<file path="src/rtl/count_trk_pkg.sv">
// rtl/count_trk_pkg.sv - shared types for the counter event tracker
package count_trk_pkg;
    localparam int CNT_W = 4;

    typedef enum logic [1:0] {
        EVT_LOAD    = 2'd0,
        EVT_WRAP_UP = 2'd1,
        EVT_WRAP_DN = 2'd2,
        EVT_ILLEGAL = 2'd3
    } evt_t;

    typedef struct packed {
        evt_t             typ;
        logic [CNT_W-1:0] val;
    } evt_rec_t;
endpackage

</file>
<file path="src/rtl/count_event_tracker_if.sv">
// rtl/count_event_tracker_if.sv - event record valid/ready stream
interface count_event_tracker_if #(
    parameter int TS_W = 16
);
    import count_trk_pkg::*;

    logic             evt_valid;
    logic             evt_ready;
    evt_t             evt_type;
    logic [CNT_W-1:0] evt_value;
    logic [TS_W-1:0]  evt_ts;

    modport master (output evt_valid, evt_type, evt_value, evt_ts, input evt_ready);
    modport slave  (input evt_valid, evt_type, evt_value, evt_ts, output evt_ready);
endinterface

</file>
<file path="src/rtl/count_trk_fifo.sv">
// rtl/count_trk_fifo.sv - synchronous FIFO; a full FIFO accepts a push when it is also popped
module count_trk_fifo #(
    parameter int DEPTH = 4,
    parameter int WIDTH = 8
) (
    input  logic             clk,
    input  logic             reset,
    input  logic             push,
    input  logic [WIDTH-1:0] wdata,
    input  logic             pop,
    output logic [WIDTH-1:0] rdata,
    output logic             empty,
    output logic             full
);
    localparam int AW = $clog2(DEPTH);
    localparam logic [AW:0] PTR_ONE = 1;

    logic [WIDTH-1:0] mem [DEPTH];
    logic [AW:0]      wr_ptr;
    logic [AW:0]      rd_ptr;
    logic             do_push;
    logic             do_pop;

    assign empty   = (wr_ptr == rd_ptr);
    assign full    = (wr_ptr[AW] != rd_ptr[AW]) && (wr_ptr[AW-1:0] == rd_ptr[AW-1:0]);
    assign do_pop  = pop && !empty;
    assign do_push = push && (!full || do_pop);
    assign rdata   = mem[rd_ptr[AW-1:0]];

    always_ff @(posedge clk) begin
        if (reset) begin
            wr_ptr <= '0;
            rd_ptr <= '0;
        end else begin
            if (do_push) wr_ptr <= wr_ptr + PTR_ONE;
            if (do_pop)  rd_ptr <= rd_ptr + PTR_ONE;
        end
    end

    always_ff @(posedge clk) begin
        if (do_push && !reset) mem[wr_ptr[AW-1:0]] <= wdata;
    end
endmodule

</file>
<file path="src/rtl/count_event_tracker.sv">
// rtl/count_event_tracker.sv - checks each counter step, extends the count, queues events
module count_event_tracker
    import count_trk_pkg::*;
#(
    parameter int EXT_W = 8,
    parameter int DEPTH = 4,
    parameter int TS_W  = 16
) (
    input  logic                   clk,
    input  logic                   reset,
    input  logic                   cnt_load,
    input  logic                   cnt_ud,
    input  logic [CNT_W-1:0]       cnt_data_in,
    input  logic [CNT_W-1:0]       cnt_data_out,
    output logic [EXT_W+CNT_W-1:0] ext_count,
    count_event_tracker_if.master  evt,
    output logic                   err_sticky,
    output logic                   ovf_sticky,
    output logic [7:0]             drop_cnt
);
    localparam int REC_W = $bits(evt_rec_t);
    localparam int FIFO_W = REC_W + TS_W;
    localparam logic [EXT_W-1:0] EXT_ONE = 1;
    localparam logic [TS_W-1:0]  TS_ONE  = 1;

    logic [CNT_W-1:0] cnt_q;
    logic [CNT_W-1:0] din_q;
    logic             load_q;
    logic             ud_q;
    logic             prev_valid;
    logic [EXT_W-1:0] ext_q;
    logic [EXT_W-1:0] ext_nxt;
    logic [TS_W-1:0]  ts;

    logic [CNT_W-1:0] step_up;
    logic [CNT_W-1:0] step_dn;
    logic             push;
    evt_rec_t         rec;

    logic [FIFO_W-1:0] head;
    evt_rec_t          head_rec;
    logic              empty;
    logic              full;
    logic              drop;

    assign step_up = cnt_q + 4'd1;
    assign step_dn = cnt_q - 4'd1;

    // Load outranks direction; a step that matches neither rule is ILLEGAL.
    always_comb begin
        push    = 1'b0;
        rec     = '{typ: EVT_LOAD, val: cnt_data_out};
        ext_nxt = ext_q;
        if (prev_valid) begin
            if (load_q) begin
                push = 1'b1;
                if (cnt_data_out == din_q) begin
                    rec.typ = EVT_LOAD;
                    ext_nxt = '0;
                end else begin
                    rec.typ = EVT_ILLEGAL;
                end
            end else if (ud_q) begin
                if (cnt_data_out != step_up) begin
                    push    = 1'b1;
                    rec.typ = EVT_ILLEGAL;
                end else if (cnt_q == 4'hF) begin
                    push    = 1'b1;
                    rec.typ = EVT_WRAP_UP;
                    ext_nxt = ext_q + EXT_ONE;
                end
            end else begin
                if (cnt_data_out != step_dn) begin
                    push    = 1'b1;
                    rec.typ = EVT_ILLEGAL;
                end else if (cnt_q == 4'h0) begin
                    push    = 1'b1;
                    rec.typ = EVT_WRAP_DN;
                    ext_nxt = ext_q - EXT_ONE;
                end
            end
        end
    end

    // A full FIFO still accepts the push when the consumer takes the head this cycle.
    assign drop = push && full && !evt.evt_ready;

    always_ff @(posedge clk) begin
        if (reset) begin
            cnt_q      <= '0;
            din_q      <= '0;
            load_q     <= 1'b0;
            ud_q       <= 1'b0;
            prev_valid <= 1'b0;
            ext_q      <= '0;
            ts         <= '0;
            err_sticky <= 1'b0;
            ovf_sticky <= 1'b0;
            drop_cnt   <= '0;
        end else begin
            cnt_q      <= cnt_data_out;
            din_q      <= cnt_data_in;
            load_q     <= cnt_load;
            ud_q       <= cnt_ud;
            prev_valid <= 1'b1;
            ext_q      <= prev_valid ? ext_nxt : '0;
            ts         <= ts + TS_ONE;
            if (push && rec.typ == EVT_ILLEGAL) err_sticky <= 1'b1;
            if (drop) begin
                ovf_sticky <= 1'b1;
                if (drop_cnt != 8'hFF) drop_cnt <= drop_cnt + 8'd1;
            end
        end
    end

    count_trk_fifo #(
        .DEPTH (DEPTH),
        .WIDTH (FIFO_W)
    ) u_fifo (
        .clk   (clk),
        .reset (reset),
        .push  (push),
        .wdata ({rec, ts}),
        .pop   (evt.evt_ready),
        .rdata (head),
        .empty (empty),
        .full  (full)
    );

    assign head_rec      = evt_rec_t'(head[FIFO_W-1:TS_W]);
    assign ext_count     = {ext_q, cnt_q};
    assign evt.evt_valid = !empty;
    assign evt.evt_type  = empty ? EVT_LOAD : head_rec.typ;
    assign evt.evt_value = empty ? '0 : head_rec.val;
    assign evt.evt_ts    = empty ? '0 : head[TS_W-1:0];
endmodule

</file>
<file path="src/flat_wrapper.sv">
// flat-port wrapper written by rule: the top's interface ports become plain ports
module count_event_tracker_flat import count_trk_pkg::*;
#(
    parameter int EXT_W = 8,
    parameter int DEPTH = 4,
    parameter int TS_W  = 16
)
  (clk, reset, cnt_load, cnt_ud, cnt_data_in, cnt_data_out, ext_count, err_sticky, ovf_sticky, drop_cnt, evt_evt_valid, evt_evt_type, evt_evt_value, evt_evt_ts, evt_evt_ready);
  count_event_tracker_if #(.TS_W(TS_W)) evt_i ();
  input  logic clk;
  input  logic reset;
  input  logic cnt_load;
  input  logic cnt_ud;
  input  logic [CNT_W-1:0] cnt_data_in;
  input  logic [CNT_W-1:0] cnt_data_out;
  output logic [EXT_W+CNT_W-1:0] ext_count;
  output logic err_sticky;
  output logic ovf_sticky;
  output logic [7:0] drop_cnt;
  output wire logic [$bits(evt_i.evt_valid)-1:0] evt_evt_valid;
  output wire logic [$bits(evt_i.evt_type)-1:0] evt_evt_type;
  output wire logic [$bits(evt_i.evt_value)-1:0] evt_evt_value;
  output wire logic [$bits(evt_i.evt_ts)-1:0] evt_evt_ts;
  input wire logic [$bits(evt_i.evt_ready)-1:0] evt_evt_ready;
  assign evt_evt_valid = evt_i.evt_valid;
  assign evt_evt_type = evt_i.evt_type;
  assign evt_evt_value = evt_i.evt_value;
  assign evt_evt_ts = evt_i.evt_ts;
  assign evt_i.evt_ready = evt_evt_ready;
  count_event_tracker #(.EXT_W(EXT_W), .DEPTH(DEPTH), .TS_W(TS_W)) u_core (.clk(clk), .reset(reset), .cnt_load(cnt_load), .cnt_ud(cnt_ud), .cnt_data_in(cnt_data_in), .cnt_data_out(cnt_data_out), .ext_count(ext_count), .evt(evt_i), .err_sticky(err_sticky), .ovf_sticky(ovf_sticky), .drop_cnt(drop_cnt));
endmodule
</file>
<file path="config.mk">
export PLATFORM = asap7
export DESIGN_NAME = count_event_tracker_flat
export DESIGN_NICKNAME = d
export VERILOG_FILES = /design/src/rtl/count_trk_pkg.sv /design/src/rtl/count_event_tracker_if.sv /design/src/rtl/count_trk_fifo.sv /design/src/rtl/count_event_tracker.sv /design/src/flat_wrapper.sv
export SDC_FILE = /design/constraint.sdc
export NUM_CORES = 1
export LEC_CHECK = 0
export BUFFER_PORTS_ARGS = -buffer_cell BUFx2_ASAP7_75t_R
export CAP_MARGIN = 30
export CELL_PAD_IN_SITES_DETAIL_PLACEMENT = 0
export CELL_PAD_IN_SITES_GLOBAL_PLACEMENT = 1
export CORE_MARGIN = 2
export CORE_UTILIZATION = 30
export CORNER = WC
export CTS_CLUSTER_SIZE = 24
export DETAILED_ROUTE_END_ITERATION = 8
export PLACE_DENSITY_LB_ADDON = 0.15
export SLEW_MARGIN = 40
export SYNTH_ARGS = -nofsm -noshare
export SYNTH_HDL_FRONTEND = slang
export SYNTH_SLANG_ARGS = --single-unit
export TNS_END_PERCENT = 1
</file>
<file path="constraint.sdc">
# times in ps, capacitances in fF
create_clock -name clk -period 813 [get_ports clk]
set_clock_uncertainty 5 [all_clocks]
set_input_delay 40.65 -clock clk [delete_from_list [all_inputs] [get_ports clk]]
set_output_delay 40.65 -clock clk [all_outputs]
set_load 5 [all_outputs]
</file>
==> flow_results.org, run 1 <==
** Outcome
- The run finished with clean final reports.

** CTS
- CTS clk-pin slew, worst paths :: approximately 23 ps
- CTS tree :: built
- In this run, CTS created clock tree buffers numbering 17.
- Clock insertion delay at the later pin of the skew report :: ~130 ps
- Buffers from clock root to sink, at most :: 2
- The tree is rooted in a BUFx4.
- Number of sinks handled by clock tree synthesis :: around 140
- H-tree depth :: 4

** Timing
- Hold Fails Final Rpt :: 0
- Clock period minus final worst setup slack :: between 600 and 700 ps
- The tightest hold path in the finished design has a slack of approximately 18 ps.
- Fmax :: around 1500 MHz
- In this run the tightest slew margin relative to its limit is a little over two fifths.
- Setup slack on the critical path of the routed design comes to around 150 ps.
- Setup violations remaining at the end of the flow were counted as 0.
- Count of pins over their slew limit :: 0
- Setup repair after global routing left no endpoint under its margin.
- Setup TNS :: 0 ps
- Dividing the final minimum period by the clock period gives about four fifths.
- At the pin with the least slew margin, the transition time is 184 ps.

** Route
- In the routed design, unresolved DRC markers number 0.
- Starting DRC count in detailed routing :: about 110
- Count of TritonRoute iterations in the first routing pass :: 3
- Dividing the detail-routed via count by the number of cells gives 6.64.
- Total vias in the final route :: 6,586
- In this run the remaining antenna-violating nets after routing total 0.
- After detailed routing, the average wire length per cell comes to about 2.2 um.
- Post-Route WL :: about 2.2 mm

** Critical path
- The worst setup path is of the flop to flop kind.
- Critical register-to-register path startpoint :: u_core.cnt_q[1]$_SDFF_PP0_
- Along the worst path, the maximum fanout reaches 14.
- STA classifies the critical path startpoint as a flop.
- STA puts the critical path data arrival time at 768 ps.
- At the worst endpoint, the required time is 919 ps.
- In this run the critical register-to-register path is captured at u_core.u_fifo.mem[1][8]$_DFFE_PP_.
- In this run the register-to-register setup slack is ~150 ps.
- Measured in cells, the most critical reg-to-reg path has a length of 8.
- STA classifies the critical path endpoint as a flop.

** Run
- Maxcap violations :: 0

** Logic synthesis
- After technology mapping, the gate count stands at around 800.
- Sequential-to-total area share from yosys stat :: approximately two fifths
- Top cell types by occurrence after synthesis :: 141 x DFFHQNx1, 104 x AND2x2, 80 x INVx1, 73 x NAND2x1, 71 x BUFx2
- In the post-synthesis netlist, the cell with the most instances is DFFHQNx1.
- After synthesis the netlist holds a flip-flop and latch count of 141.
- Post-Synthesis Mean Instance Area :: about 0.13 um^2
- Synth cell types :: 26
- Synth Warn # :: 1
- The biggest area contributor in the post-synthesis netlist is DFFHQNx1.
- The number of nets handed over by synthesis was about 800.
- Biggest area contributors in the synthesized netlist :: DFFHQNx1 41%, AND2x2 9.0%, AOI21x1 7.8%, NAND2x1 6.3%, OA211x2 5.6%
- In this run the biggest area consumer among cell types represents between 40% and 50% of the synthesized area.
- Primary flip-flop cell chosen by synthesis mapping :: DFFHQNx1
- Proportion of register bits with asynchronous set or reset after synthesis :: 0%
- Mapped cell area :: ~100 um^2

** Place
- Placement-stage cell area :: 105 um^2
- HPWL after detailed placement :: 1.49 mm
- Routability-driven placement congestion ratio :: slightly above 0.5
- Count of input and output buffers :: 57
- Before CTS, the worst setup slack after placement is around 160 ps.

** Power
- For this design the ratio of total power to cell area is 5340 nW/um^2.
- Across the VDD grid, the largest voltage drop is 1.32 mV.
- Cell leakage power :: 1400 nW

** Min path
- Worst hold path stage count :: 5
- Type of the most critical hold path :: primary input to flop
- In this run the most critical hold path is launched from cnt_ud.
- The path with the worst hold slack has its endpoint at u_core.ud_q$_SDFF_PP0_.

** Global route
- Global-route wire length before repair :: 3.36 mm
- Gr usage total :: about 5.3%
- Pin count of the biggest net entering global routing :: 57
- Remaining global-route overflow :: 0
- Via count of the first global-routing pass :: 6,320

** Floorplan
- The die is 22.3 um tall.
- Die Outline Area :: approximately 500 um^2
- In this run the count of I/O pins placed on the die edge is 58.
- The core region is 330 um^2.
- The die is 22.3 um wide.
- Initial Utilization :: 30.5%
- Placement Rows :: 67

** Layout
- Final-layout fill cell count :: roughly 1,600
- Number of nets at the end of the flow :: between 800 and 900
- Of the cells placed in the final design, the portion with a size suffix greater than 1 is 43.0%.
- Layout overhead on the synthesized area :: 12.9%
- Number of inserted diodes :: 0
- Final design instance area without fill :: 114 um^2
## layer usage
layer  track usage [%]  wire [um]  vias to the layer above  part of all wire, %
M1                   -          -                     2703                    -
M2                11.8        948                     3610                   44
M3                10.6       1040                      218                   48
M4                1.81        109                       55                  5.1
M5                1.51         57                        0                  2.6
M6                   0          0                        0                    0
M7                   0          0                        -                    0
## power breakdown
part	leakage (nW)	switching, mW	internal, mW
Combinational	862	0.0864	0.100
Clock	116	0.0652	0.108
Sequential	421	0.0226	0.224
Total	1400	0.174	0.432
## metrics by stage
step           total power [mW]  utilization, %  cells
2_1_floorplan             0.407               -    789
3_3_place_gp              0.438            31.7    921
3_5_place_dp              0.441            31.9    928
4_1_cts                   0.614            34.3    990
5_1_grt                   0.629            34.4    992
6_report                  0.607            34.4    992
## worst max-delay path, stage by stage, from the launching register on
cell and delay [ps]:
DFFHQNx1 113, INVx1 59, XNOR2x2 71, AO21x1 32, AO33x2 95, AND2x2 62, NOR2x1 81, BUFx2 97
AOI21x1 26
## cell type report
class	count	area, um^2	area share (%)
multi-input cells	496	50.8	44.7
flip-flops and latches	141	41.1	36.2
repair buffers	110	8.59	7.55
clock buffers	26	5.28	4.64
well taps	134	3.91	3.44
inverters	80	3.53	3.10
clock inverters	5	0.437	0.385
## placed cells by master (no fill, tap or decap), types with 5 or more instances in the layout
cell / synthesis / routed
OA211x2: 48 / 48
NOR2x1: 12 / 12
AND2x2: 104 / 104
AOI21x1: 67 / 67
NAND2x1: 73 / 73
OR2x2: 9 / 9
OR5x1: 9 / 9
OR4x1: 6 / 6
XNOR2x2: 8 / 8
DFFHQNx1: 141 / 140
OA21x2: 39 / 39
BUFx6f: 0 / 7
AND3x1: 19 / 19
BUFx2: 71 / 100
XOR2x2: 15 / 15
BUFx10: 0 / 19
OR3x1: 19 / 19
AO21x1: 31 / 31
OAI21x1: 22 / 22
AND5x1: 5 / 5
INVx1: 80 / 79
## flip-flops by register name (all words and copies together), names as in the netlist, named ones only
signal,cells
u_core.u_fifo.mem,88
u_core.ts,16
u_core.drop_cnt,8
u_core.ext_q,8
u_core.cnt_q,4
u_core.din_q,4
u_core.u_fifo.rd_ptr,3
u_core.u_fifo.wr_ptr,3
u_core.err_sticky,1
u_core.load_q,1
u_core.ovf_sticky,1
u_core.prev_valid,1
u_core.ud_q,1
## timing repair
item | in CTS | in global routing
hold endpoints to repair | 30 | 0
setup buffers | 0 | 0
hold buffers | 31 | 0
resized for setup | 0 | 0
## cell families after synthesis
family,share of synthesized area (%)
AO/OA/AOI/OAI,23.3
adder cells (fa/ha/maj),0.203
buffers and inverters,8.70
AND/OR/NAND/NOR,23.3
XOR/XNOR,3.66
flip-flops,40.8
## how the worst max path moves through the flow
stage	from	endpoint	slack [ps]	cells past startpoint
after floorplan	u_core.ts[3]$_SDFF_PP0_	u_core.ts[15]$_SDFF_PP0_	216	8
after global placement	u_core.cnt_q[1]$_SDFF_PP0_	u_core.u_fifo.mem[1][3]$_DFFE_PP_	171	8
after detailed placement	u_core.cnt_q[1]$_SDFF_PP0_	u_core.u_fifo.mem[1][6]$_DFFE_PP_	160	8
after CTS	u_core.cnt_q[1]$_SDFF_PP0_	u_core.u_fifo.mem[1][1]$_DFFE_PP_	150	8
after global routing	u_core.cnt_q[1]$_SDFF_PP0_	u_core.u_fifo.mem[1][8]$_DFFE_PP_	128	8
final	u_core.cnt_q[1]$_SDFF_PP0_	u_core.u_fifo.mem[1][8]$_DFFE_PP_	151	8
(Power assumes the default switching activity.)
==> inputs of run 2 (changes only) <==
--- a/config.mk
+++ b/config.mk
@@ -5,6 +5,7 @@
 export SDC_FILE = /design/constraint.sdc
 export NUM_CORES = 1
 export LEC_CHECK = 0
+export ABC_AREA = 1
 export BUFFER_PORTS_ARGS = -buffer_cell BUFx2_ASAP7_75t_R
 export CAP_MARGIN = 30
 export CELL_PAD_IN_SITES_DETAIL_PLACEMENT = 0
==> constraint.sdc (replaced) <==
# times in ps, capacitances in fF
create_clock -name clk -period 545 [get_ports clk]
set_clock_uncertainty 5 [all_clocks]
set_input_delay 27.25 -clock clk [delete_from_list [all_inputs] [get_ports clk]]
set_output_delay 27.25 -clock clk [all_outputs]
set_load 5 [all_outputs]
==> flow_results.org, run 2 <==
** Critical path
- By startpoint and endpoint, the worst setup path is classified as flop to flop.
- The worst setup path is launched from a flop.
- The required time of the critical path was 641 ps (-278 ps).
- Largest stage delay on the critical path :: 88 ps (-25 ps)
- The arrival time reported for the critical path endpoint was 646 ps (-122 ps).
- CP max FO :: 8 (-6)
- The signal on the critical path passes through BUFx3, NAND2x2, INVx2, AOI21x1, NOR2x1, XOR2x2, NOR2x1, AOI21x1, OAI21x1, NOR2x2, BUFx3, NAND2x2, BUFx6f, OAI21x1, NAND2x1.
- On the critical path, the stage with the largest delay is an instance of DFFHQNx1.
- The worst setup path is captured at a flop.
- The number of buffer and inverter instances along the worst setup path came to 4 (+2).
- Among cell families on the critical path, the largest total delay comes from simple AND/OR/NAND/NOR gates.

** Layout
- Share of post-route cells with drive strength above 1 :: 35.6% (-7.4 points)
- Commonest cells after routing, fill and taps aside :: 154 x INVx1, 140 x DFFHQNx1, 124 x NAND2x1
- Number of inserted diodes :: 0 (unchanged)
- Largest register FFs :: 88 (unchanged)
- Non-filler instance count after layout :: 1,203 (+21%)
- Number of nets at the end of the flow :: 1,063 (+24%)
- The final standard cell area without fillers came to 136 um^2 (+20%).
- End-of-flow core utilization :: 36.4% (+1.9 points)
- Final-layout fill cell count :: 1,878 (+20%)
- The library cell used most frequently in the layout, excluding fill and tap cells, is INVx1.
- Layout overhead on the synthesized area :: 18.3%

** Logic synthesis
- DFFHQNx1 takes more of the synthesized area than any other cell.
- Number of instances in the synthesized netlist :: 924 (+17%)
- Leading cell type by number of instances after synthesis :: INVx1
- The area share of the leading cell type in the synthesized netlist came to 35.8% (-5.0 points).
- The count of unique library cells instantiated by Yosys was 30 (+15%).
- The register bit total from synthesis came to 141 (unchanged).
- The post-synthesis async set-or-reset flop share was 0% (unchanged).
- Top cell types by occurrence after synthesis :: 159 x INVx1, 141 x DFFHQNx1, 125 x NAND2x1, 118 x OA21x2, 103 x OAI21x1
- Sorting the synthesized cells by area gives the leading types as DFFHQNx1 36%, OA21x2 10%, OAI21x1 10%, NAND2x1 9.5%, NAND3x1 7.7%.
- Sequential-to-total area share from yosys stat :: 35.8% (-5.0 points)
- Synth Warn # :: 1 (unchanged)
- Primary flip-flop cell chosen by synthesis mapping :: DFFHQNx1
- The per-instance average area after synthesis is 0.124 um^2 (-2.6%).
- Net count after synthesis :: 938 (+17%)
- The area of the mapped netlist is 115 um^2 (+14%).

** CTS
- The number of buffers on the longest clock path came to 2 (unchanged).
- The CTS buffer count was 17 (unchanged).
- In this run the clock root is driven by a BUFx4.
- The number of levels in the clock H-tree was 4 (unchanged).
- CTS tree :: built
- The clock latency at the later pin of the worst-skew pair was 125 ps (about the same).
- The CTS clock-pin slew for the worst setup and hold paths was 23 ps (about the same).
- Number of sinks handled by clock tree synthesis :: 141 (unchanged)

** Route
- WL M3 :: 1.21 mm (+16%)
- The M4 layer wire length in the routed design was 109 um (unchanged).
- The wire length reported by the detailed router came to 2.51 mm (+17%).
- The vias after detailed routing is 7,522 (+14%).
- Number of nets with antenna violations after routing :: 0 (unchanged)
- The number of design-rule violations left by the first detailed-router iteration was 88 (-19%).
- Count of TritonRoute iterations in the first routing pass :: 4 (+1)
- DRC Markers :: 0 (unchanged)
- Drt via density :: 6.25 (-5.8%)
- Total routed wire length on the M2 layer :: 1.15 mm (+21%)
- The routed wire length per instance was 2.09 um (-3.9%).

** Run
- Maxcap violations :: 0 (unchanged)

** Global route
- Via count of the first global-routing pass :: 6,971 (+10%)
- Global-route wire length before repair :: 3.81 mm (+13%)
- The overall overflow remaining after global route came to 0 (unchanged).
- The largest net degree at the start of global routing was 44 (-23%).
- Gr usage total :: 5.46% (+0.17 points)

** Place
- The cell area after placement came to 125 um^2 (+18%).
- The post-placement worst setup slack is -19.8 ps (-179 ps).
- The placed cell count is 1,126 (+21%).
- The post-DP HPWL came to 1.73 mm (+15%).
- Routability-driven placement congestion ratio :: 0.520 (+1.5%)
- Count of input and output buffers :: 57 (unchanged)

** Power
- Peak supply drop :: 2.04 mV (+55%)
- The leakage power came to 1800 nW (+28%).
- P per Cell Area :: 5260 nW/um^2 (-1.5%)
- Total power of the final layout :: 715 uW (+18%)

** Timing
- Fmax :: 1820 MHz (+21%)
- The final number of max-transition violations came to 0 (unchanged).
- Setup repair after global routing could not meet its margin everywhere.
- The ratio of final minimum period to clock period is 101% (+19 points).
- The setup TNS came to -24.5 ps (-24.5 ps).
- Setup violations, final :: 15 (+15)
- The least setup slack across all paths after layout came to -4.34 ps (-155 ps).
- Hold Fails Final Rpt :: 0 (unchanged)
- Worst hold slack :: 6.48 ps (-11.3 ps)
- Clock period minus final worst setup slack :: 549 ps (-113 ps)
- Relative slew slack :: 47.1% (+4.6 points)
- The transition time of the tightest slew-check pin was 169 ps (-14.8 ps).

** Floorplan
- Die Outline Area :: 555 um^2 (+11%)
- The core area is 374 um^2 (+13%).
- The count of boundary I/O pins is 58 (unchanged).
- The initial core utilization came to 30.7% (+0.24 points).
- Die Y-Extent :: 23.6 um (+5.6%)
- The standard-cell row count is 71 (+6.0%).
- Die Width :: 23.6 um (+5.6%)

** Outcome
- The flow ran to the end, but the final reports show violations.
- Violated checks :: setup timing

** Min path
- The tightest min-delay check is of the primary input to flop type.
==> run 2: cell count changes in the layout (fill, tap and decap cells not counted), moves of 39 or more <==
cell	previous run	this run
OA211x2	48	0
NAND2x1	73	124
INVx1	79	154
NAND3x1	1	55
AOI21x1	67	28
AND2x2	104	20
OA21x2	39	118
OAI21x1	22	103
==> run 2: path summary, 6_finish.rpt <==
path                                            startpoint                            endpoint  slack [ps]  cells past startpoint
worst max-delay path            u_core.cnt_q[1]$_SDFF_PP0_  u_core.u_fifo.mem[3][13]$_DFFE_PP_          -4                     15
worst min-delay path                       cnt_data_out[1]  u_core.u_fifo.mem[0][17]$_DFFE_PP_           6                      5
worst max register to register  u_core.cnt_q[1]$_SDFF_PP0_  u_core.u_fifo.mem[3][13]$_DFFE_PP_          -4                     15
worst min register to register     u_core.ts[7]$_SDFF_PP0_   u_core.u_fifo.mem[0][7]$_DFFE_PP_          79                      1
==> run 2: kinds of logic after synthesis <==
logic type,count (synthesis),synth area share [%]
simple gates,272,24.7
compound gates,266,25.2
buf+inv,215,10.1
flops,141,35.8
xor+xnor,29,4.06
fa+ha+maj,1,0.178
==> run 2: report_power, final <==
part / switching [mW] / total [mW] / internal, mW
logic: 0.0981 / 0.178 / 0.0783
clock network: 0.0932 / 0.260 / 0.166
registers: 0.00578 / 0.278 / 0.271
==> run 2: metal layers <==
layer  up-vias  GRT usage, %  part of all wire, %
M1        3167             -                    -
M2        4148          12.6                   46
M3         161          10.9                   48
M4          46          1.73                  4.3
M5           0          1.24                  1.8
M6           0             0                    0
M7           -             0                    0
==> run 2: worst reg2reg max path, delay by kind of cell (launching register included) <==
family | cells | stage delay [ps]
AO/OA/AOI/OAI | 4 | 95
buffers and inverters | 4 | 141
XOR/XNOR | 1 | 42
flip-flops | 1 | 88
AND/OR/NAND/NOR | 6 | 155
==> run 2: repair_timing <==
action	in CTS	in global routing
hold buffers	37	2
resized for setup	30	17
setup endpoints to repair	121	127
pin swaps	3	24
hold endpoints to repair	37	8
setup buffers	0	3
cloned	1	1
==> run 2: cell type report <==
cell class	count	area, um^2	area share, %
inverter	162	7.33	5.40
sequential	141	41.1	30.3
tap	142	4.14	3.05
clock buffer	30	5.66	4.16
clock inverter	1	0.0729	0.0536
timing repair buffer	159	15.1	11.1
multi-input combinational	568	62.5	46.0
==> inputs of run 3 (changes only) <==
--- a/config.mk
+++ b/config.mk
@@ -13,8 +13,8 @@
 export CORE_MARGIN = 2
 export CORE_UTILIZATION = 30
 export CORNER = WC
-export CTS_CLUSTER_SIZE = 24
 export DETAILED_ROUTE_END_ITERATION = 8
+export GPL_TIMING_DRIVEN = 0
 export PLACE_DENSITY_LB_ADDON = 0.15
 export SLEW_MARGIN = 40
 export SYNTH_ARGS = -nofsm -noshare
==> flow_results.org, run 3 (synthesized netlist as in run 2, its figures left out) <==
** Outcome
- The flow ran to the end, but the final reports show violations.
- The final reports fail on setup timing.

** Power
- The total design power was 719 uW (+0.53%).
- Peak supply drop :: 2.02 mV (-0.90%)
- The power density over cell area came to 5270 nW/um^2 (+0.26%).
- The leakage power came to 1810 nW (+0.90%).

** Floorplan
- The initial core utilization is 30.7% (unchanged).
- Die Y-Extent :: 23.6 um (unchanged)
- Die Width :: 23.6 um (unchanged)
- The count of boundary I/O pins came to 58 (unchanged).
- The standard-cell row count was 71 (unchanged).
- The die outline area came to 555 um^2 (unchanged).
- Floorplan core area :: 374 um^2 (unchanged)

** Layout
- Share of post-route cells with drive strength above 1 :: 36.6% (+1.0 points)
- The antenna diode instance count came to 0 (unchanged).
- The area growth from synthesis to layout is 18.6%.
- Leaving out fill and tap cells, the most frequent cells in the layout are 152 x INVx1, 141 x DFFHQNx1, 121 x NAND2x1.
- The flip-flop count of the largest register after layout came to 88 (unchanged).
- Number of nets at the end of the flow :: 1,071 (+0.75%)
- Final design instance area without fill :: 136 um^2 (+0.27%)
- Most common cell after layout, fill and taps aside :: INVx1

** CTS
- The CTS buffer count was 17 (unchanged).
- TritonCTS built the clock tree.
- The number of levels in the clock H-tree came to 4 (unchanged).
- Buffers from clock root to sink, at most :: 2 (unchanged)
- Buffer cell driving the clock tree root :: BUFx4
- Clock insertion delay at the later pin of the skew report :: 129 ps (+4 ps)
- The clock net sink count was 141 (unchanged).
- CTS clk-pin slew, worst paths :: 24 ps (about the same)

** Global route
- The global-route wire length before repair came to 4.14 mm (+8.8%).
- Pin count of the biggest net entering global routing :: 17 (-61%)
- Gr usage total :: 6.10% (+0.64 points)
- Remaining global-route overflow :: 0 (unchanged)
- The via count of the first global-routing pass was 7,239 (+3.8%).

** Place
- HPWL after detailed placement :: 1.92 mm (+11%)
- Placement-stage cell area :: 123 um^2 (-1.3%)
- The number of buffers added on ports came to 54 (-5.3%).
- The final weighted congestion in routability-driven placement is 0.536 (+3.0%).
- Worst slack at placement :: -82.3 ps (-62.5 ps)

** Critical path
- Following the worst setup path forward leads to its endpoint at u_core.u_fifo.mem[0][14]$_DFFE_PP_.
- The biggest fanout along the worst timing path came to 7 (-1).
- STA classifies the critical path startpoint as a flop.
- Cell depth of the worst flop-to-flop path :: 15 (unchanged)
- The worst register-to-register path begins at u_core.cnt_q[0]$_SDFF_PP0_.
- Worst setup slack for register-to-register paths :: -39 ps (-34 ps)
- Critical path endpoint category :: flop
- The worst setup path is of the flop to flop kind.
- The arrival time reported for the critical path endpoint is 678 ps (+32 ps).
- Crit path required time :: 639 ps (-2 ps)
- Worst r2r dst :: u_core.u_fifo.mem[0][14]$_DFFE_PP_
- In this run the worst setup path begins at u_core.cnt_q[0]$_SDFF_PP0_.

** Route
- The detail-routed via count per cell came to 6.34 (+1.5%).
- The wire length reported by the detailed router was 2.77 mm (+10%).
- The routed wire length per instance is 2.28 um (+9.3%).
- Starting DRC count in detailed routing :: 100 (+14%)
- Number of nets with antenna violations after routing :: 0 (unchanged)
- Count of TritonRoute iterations in the first routing pass :: 5 (+1)
- The vias after detailed routing was 7,689 (+2.2%).
- DRC Markers :: 0 (unchanged)

** Timing
- The normalized max-slew margin was 47.2% (+0.078 points).
- Part of the cycle the worst path needs :: 107% (+6.3 points)
- Worst-Margin Slew :: 169 ps (-0.251 ps)
- The final number of max-transition violations is 0 (unchanged).
- The post-route minimum period came to 584 ps (+34.5 ps).
- Worst Setup Slack, final :: -38.8 ps (-34.5 ps)
- The count of endpoints failing hold in the final timing report was 0 (unchanged).
- The worst hold slack came to 5.74 ps (-0.738 ps).
- Setup TNS :: -2255 ps (-2230 ps)
- Fmax :: 1710 MHz (-5.9%)
- Setup repair after global routing could not meet its margin everywhere.
- The number of setup violations in the final report was 97 (+82).

** Min path
- In this run the worst hold path is classified as primary input to flop.

** Run
- Maxcap violations :: 0 (unchanged)
==> run 3: cell count changes in the layout (fill, tap and decap cells not counted), sizes merged <==
cell / previous run / this run
BUF: 189 / 194
INV: 163 / 167
==> run 3: layer usage <==
metal | up-vias | global-route usage, % | wire length (um)
M1 | 3186 | - | -
M2 | 4243 | 14.0 | 1240
M3 | 211 | 12.3 | 1350
M4 | 49 | 1.98 | 129
M5 | 0 | 1.21 | 49
M6 | 0 | 0 | 0
M7 | - | 0 | 0
==> run 3: worst max-delay path: stages, from the launching register on <==
cell	delay, ps
DFFHQNx1	83
BUFx6f	38
NOR2x2	33
INVx2	23
OAI21x1	18
AOI21x1	22
NOR2x1	25
OAI21x1	30
NAND3x1	21
OAI21x1	47
NOR2x2	44
BUFx3	41
NAND2x2	40
BUFx6f	48
NAND2x1	18
OAI21x1	12
==> run 3: final cells by class <==
cell class	count	area [um^2]
Multi-Input combinational cell	568	62.5
Clock inverter	5	0.452
Inverter	162	7.38
Clock buffer	27	5.07
Buffer	53	5.35
Sequential cell	141	41.1
Tap cell	142	4.14
Fill cell	1866	237
Timing Repair Buffer	114	10.2
==> run 3: through the flow <==
stage	util, %	std cells
4_1_cts	36.1	1212
2_1_floorplan	-	924
6_report	36.5	1212
3_5_place_dp	33.0	1120
5_1_grt	36.5	1212
3_3_place_gp	33.0	1120
==> run 3: report_power, final <==
| part | total (mW) | internal, mW | switching, mW |
|---|---|---|---|
| combinational | 0.189 | 0.0841 | 0.103 |
| sequential | 0.278 | 0.271 | 0.00608 |
| clock | 0.252 | 0.152 | 0.100 |
==> run 3: worst min path at each step <==
| stage | start | endpoint | slack [ps] | depth (start not counted) |
|---|---|---|---|---|
| after floorplan | cnt_data_in[0] | u_core.din_q[0]$_SDFF_PP0_ | 33 | 1 |
| after global placement | cnt_data_in[3] | u_core.din_q[3]$_SDFF_PP0_ | 59 | 2 |
| after detailed placement | cnt_data_in[2] | u_core.din_q[2]$_SDFF_PP0_ | 59 | 2 |
| after CTS | evt_evt_ready | u_core.u_fifo.rd_ptr[0]$_SDFFE_PP0P_ | 0.8 | 5 |
| after global routing | evt_evt_ready | u_core.u_fifo.rd_ptr[0]$_SDFFE_PP0P_ | 3 | 5 |
| final | evt_evt_ready | u_core.u_fifo.rd_ptr[0]$_SDFFE_PP0P_ | 6 | 5 |
==> run 3: repair_timing <==
item	CTS	global route
hold buffers	37	0
cloned	4	0
endpoints found under the hold margin	33	0
setup buffers	19	0
pin swaps	32	13
resized for setup	73	44
endpoints found under the setup margin	131	130
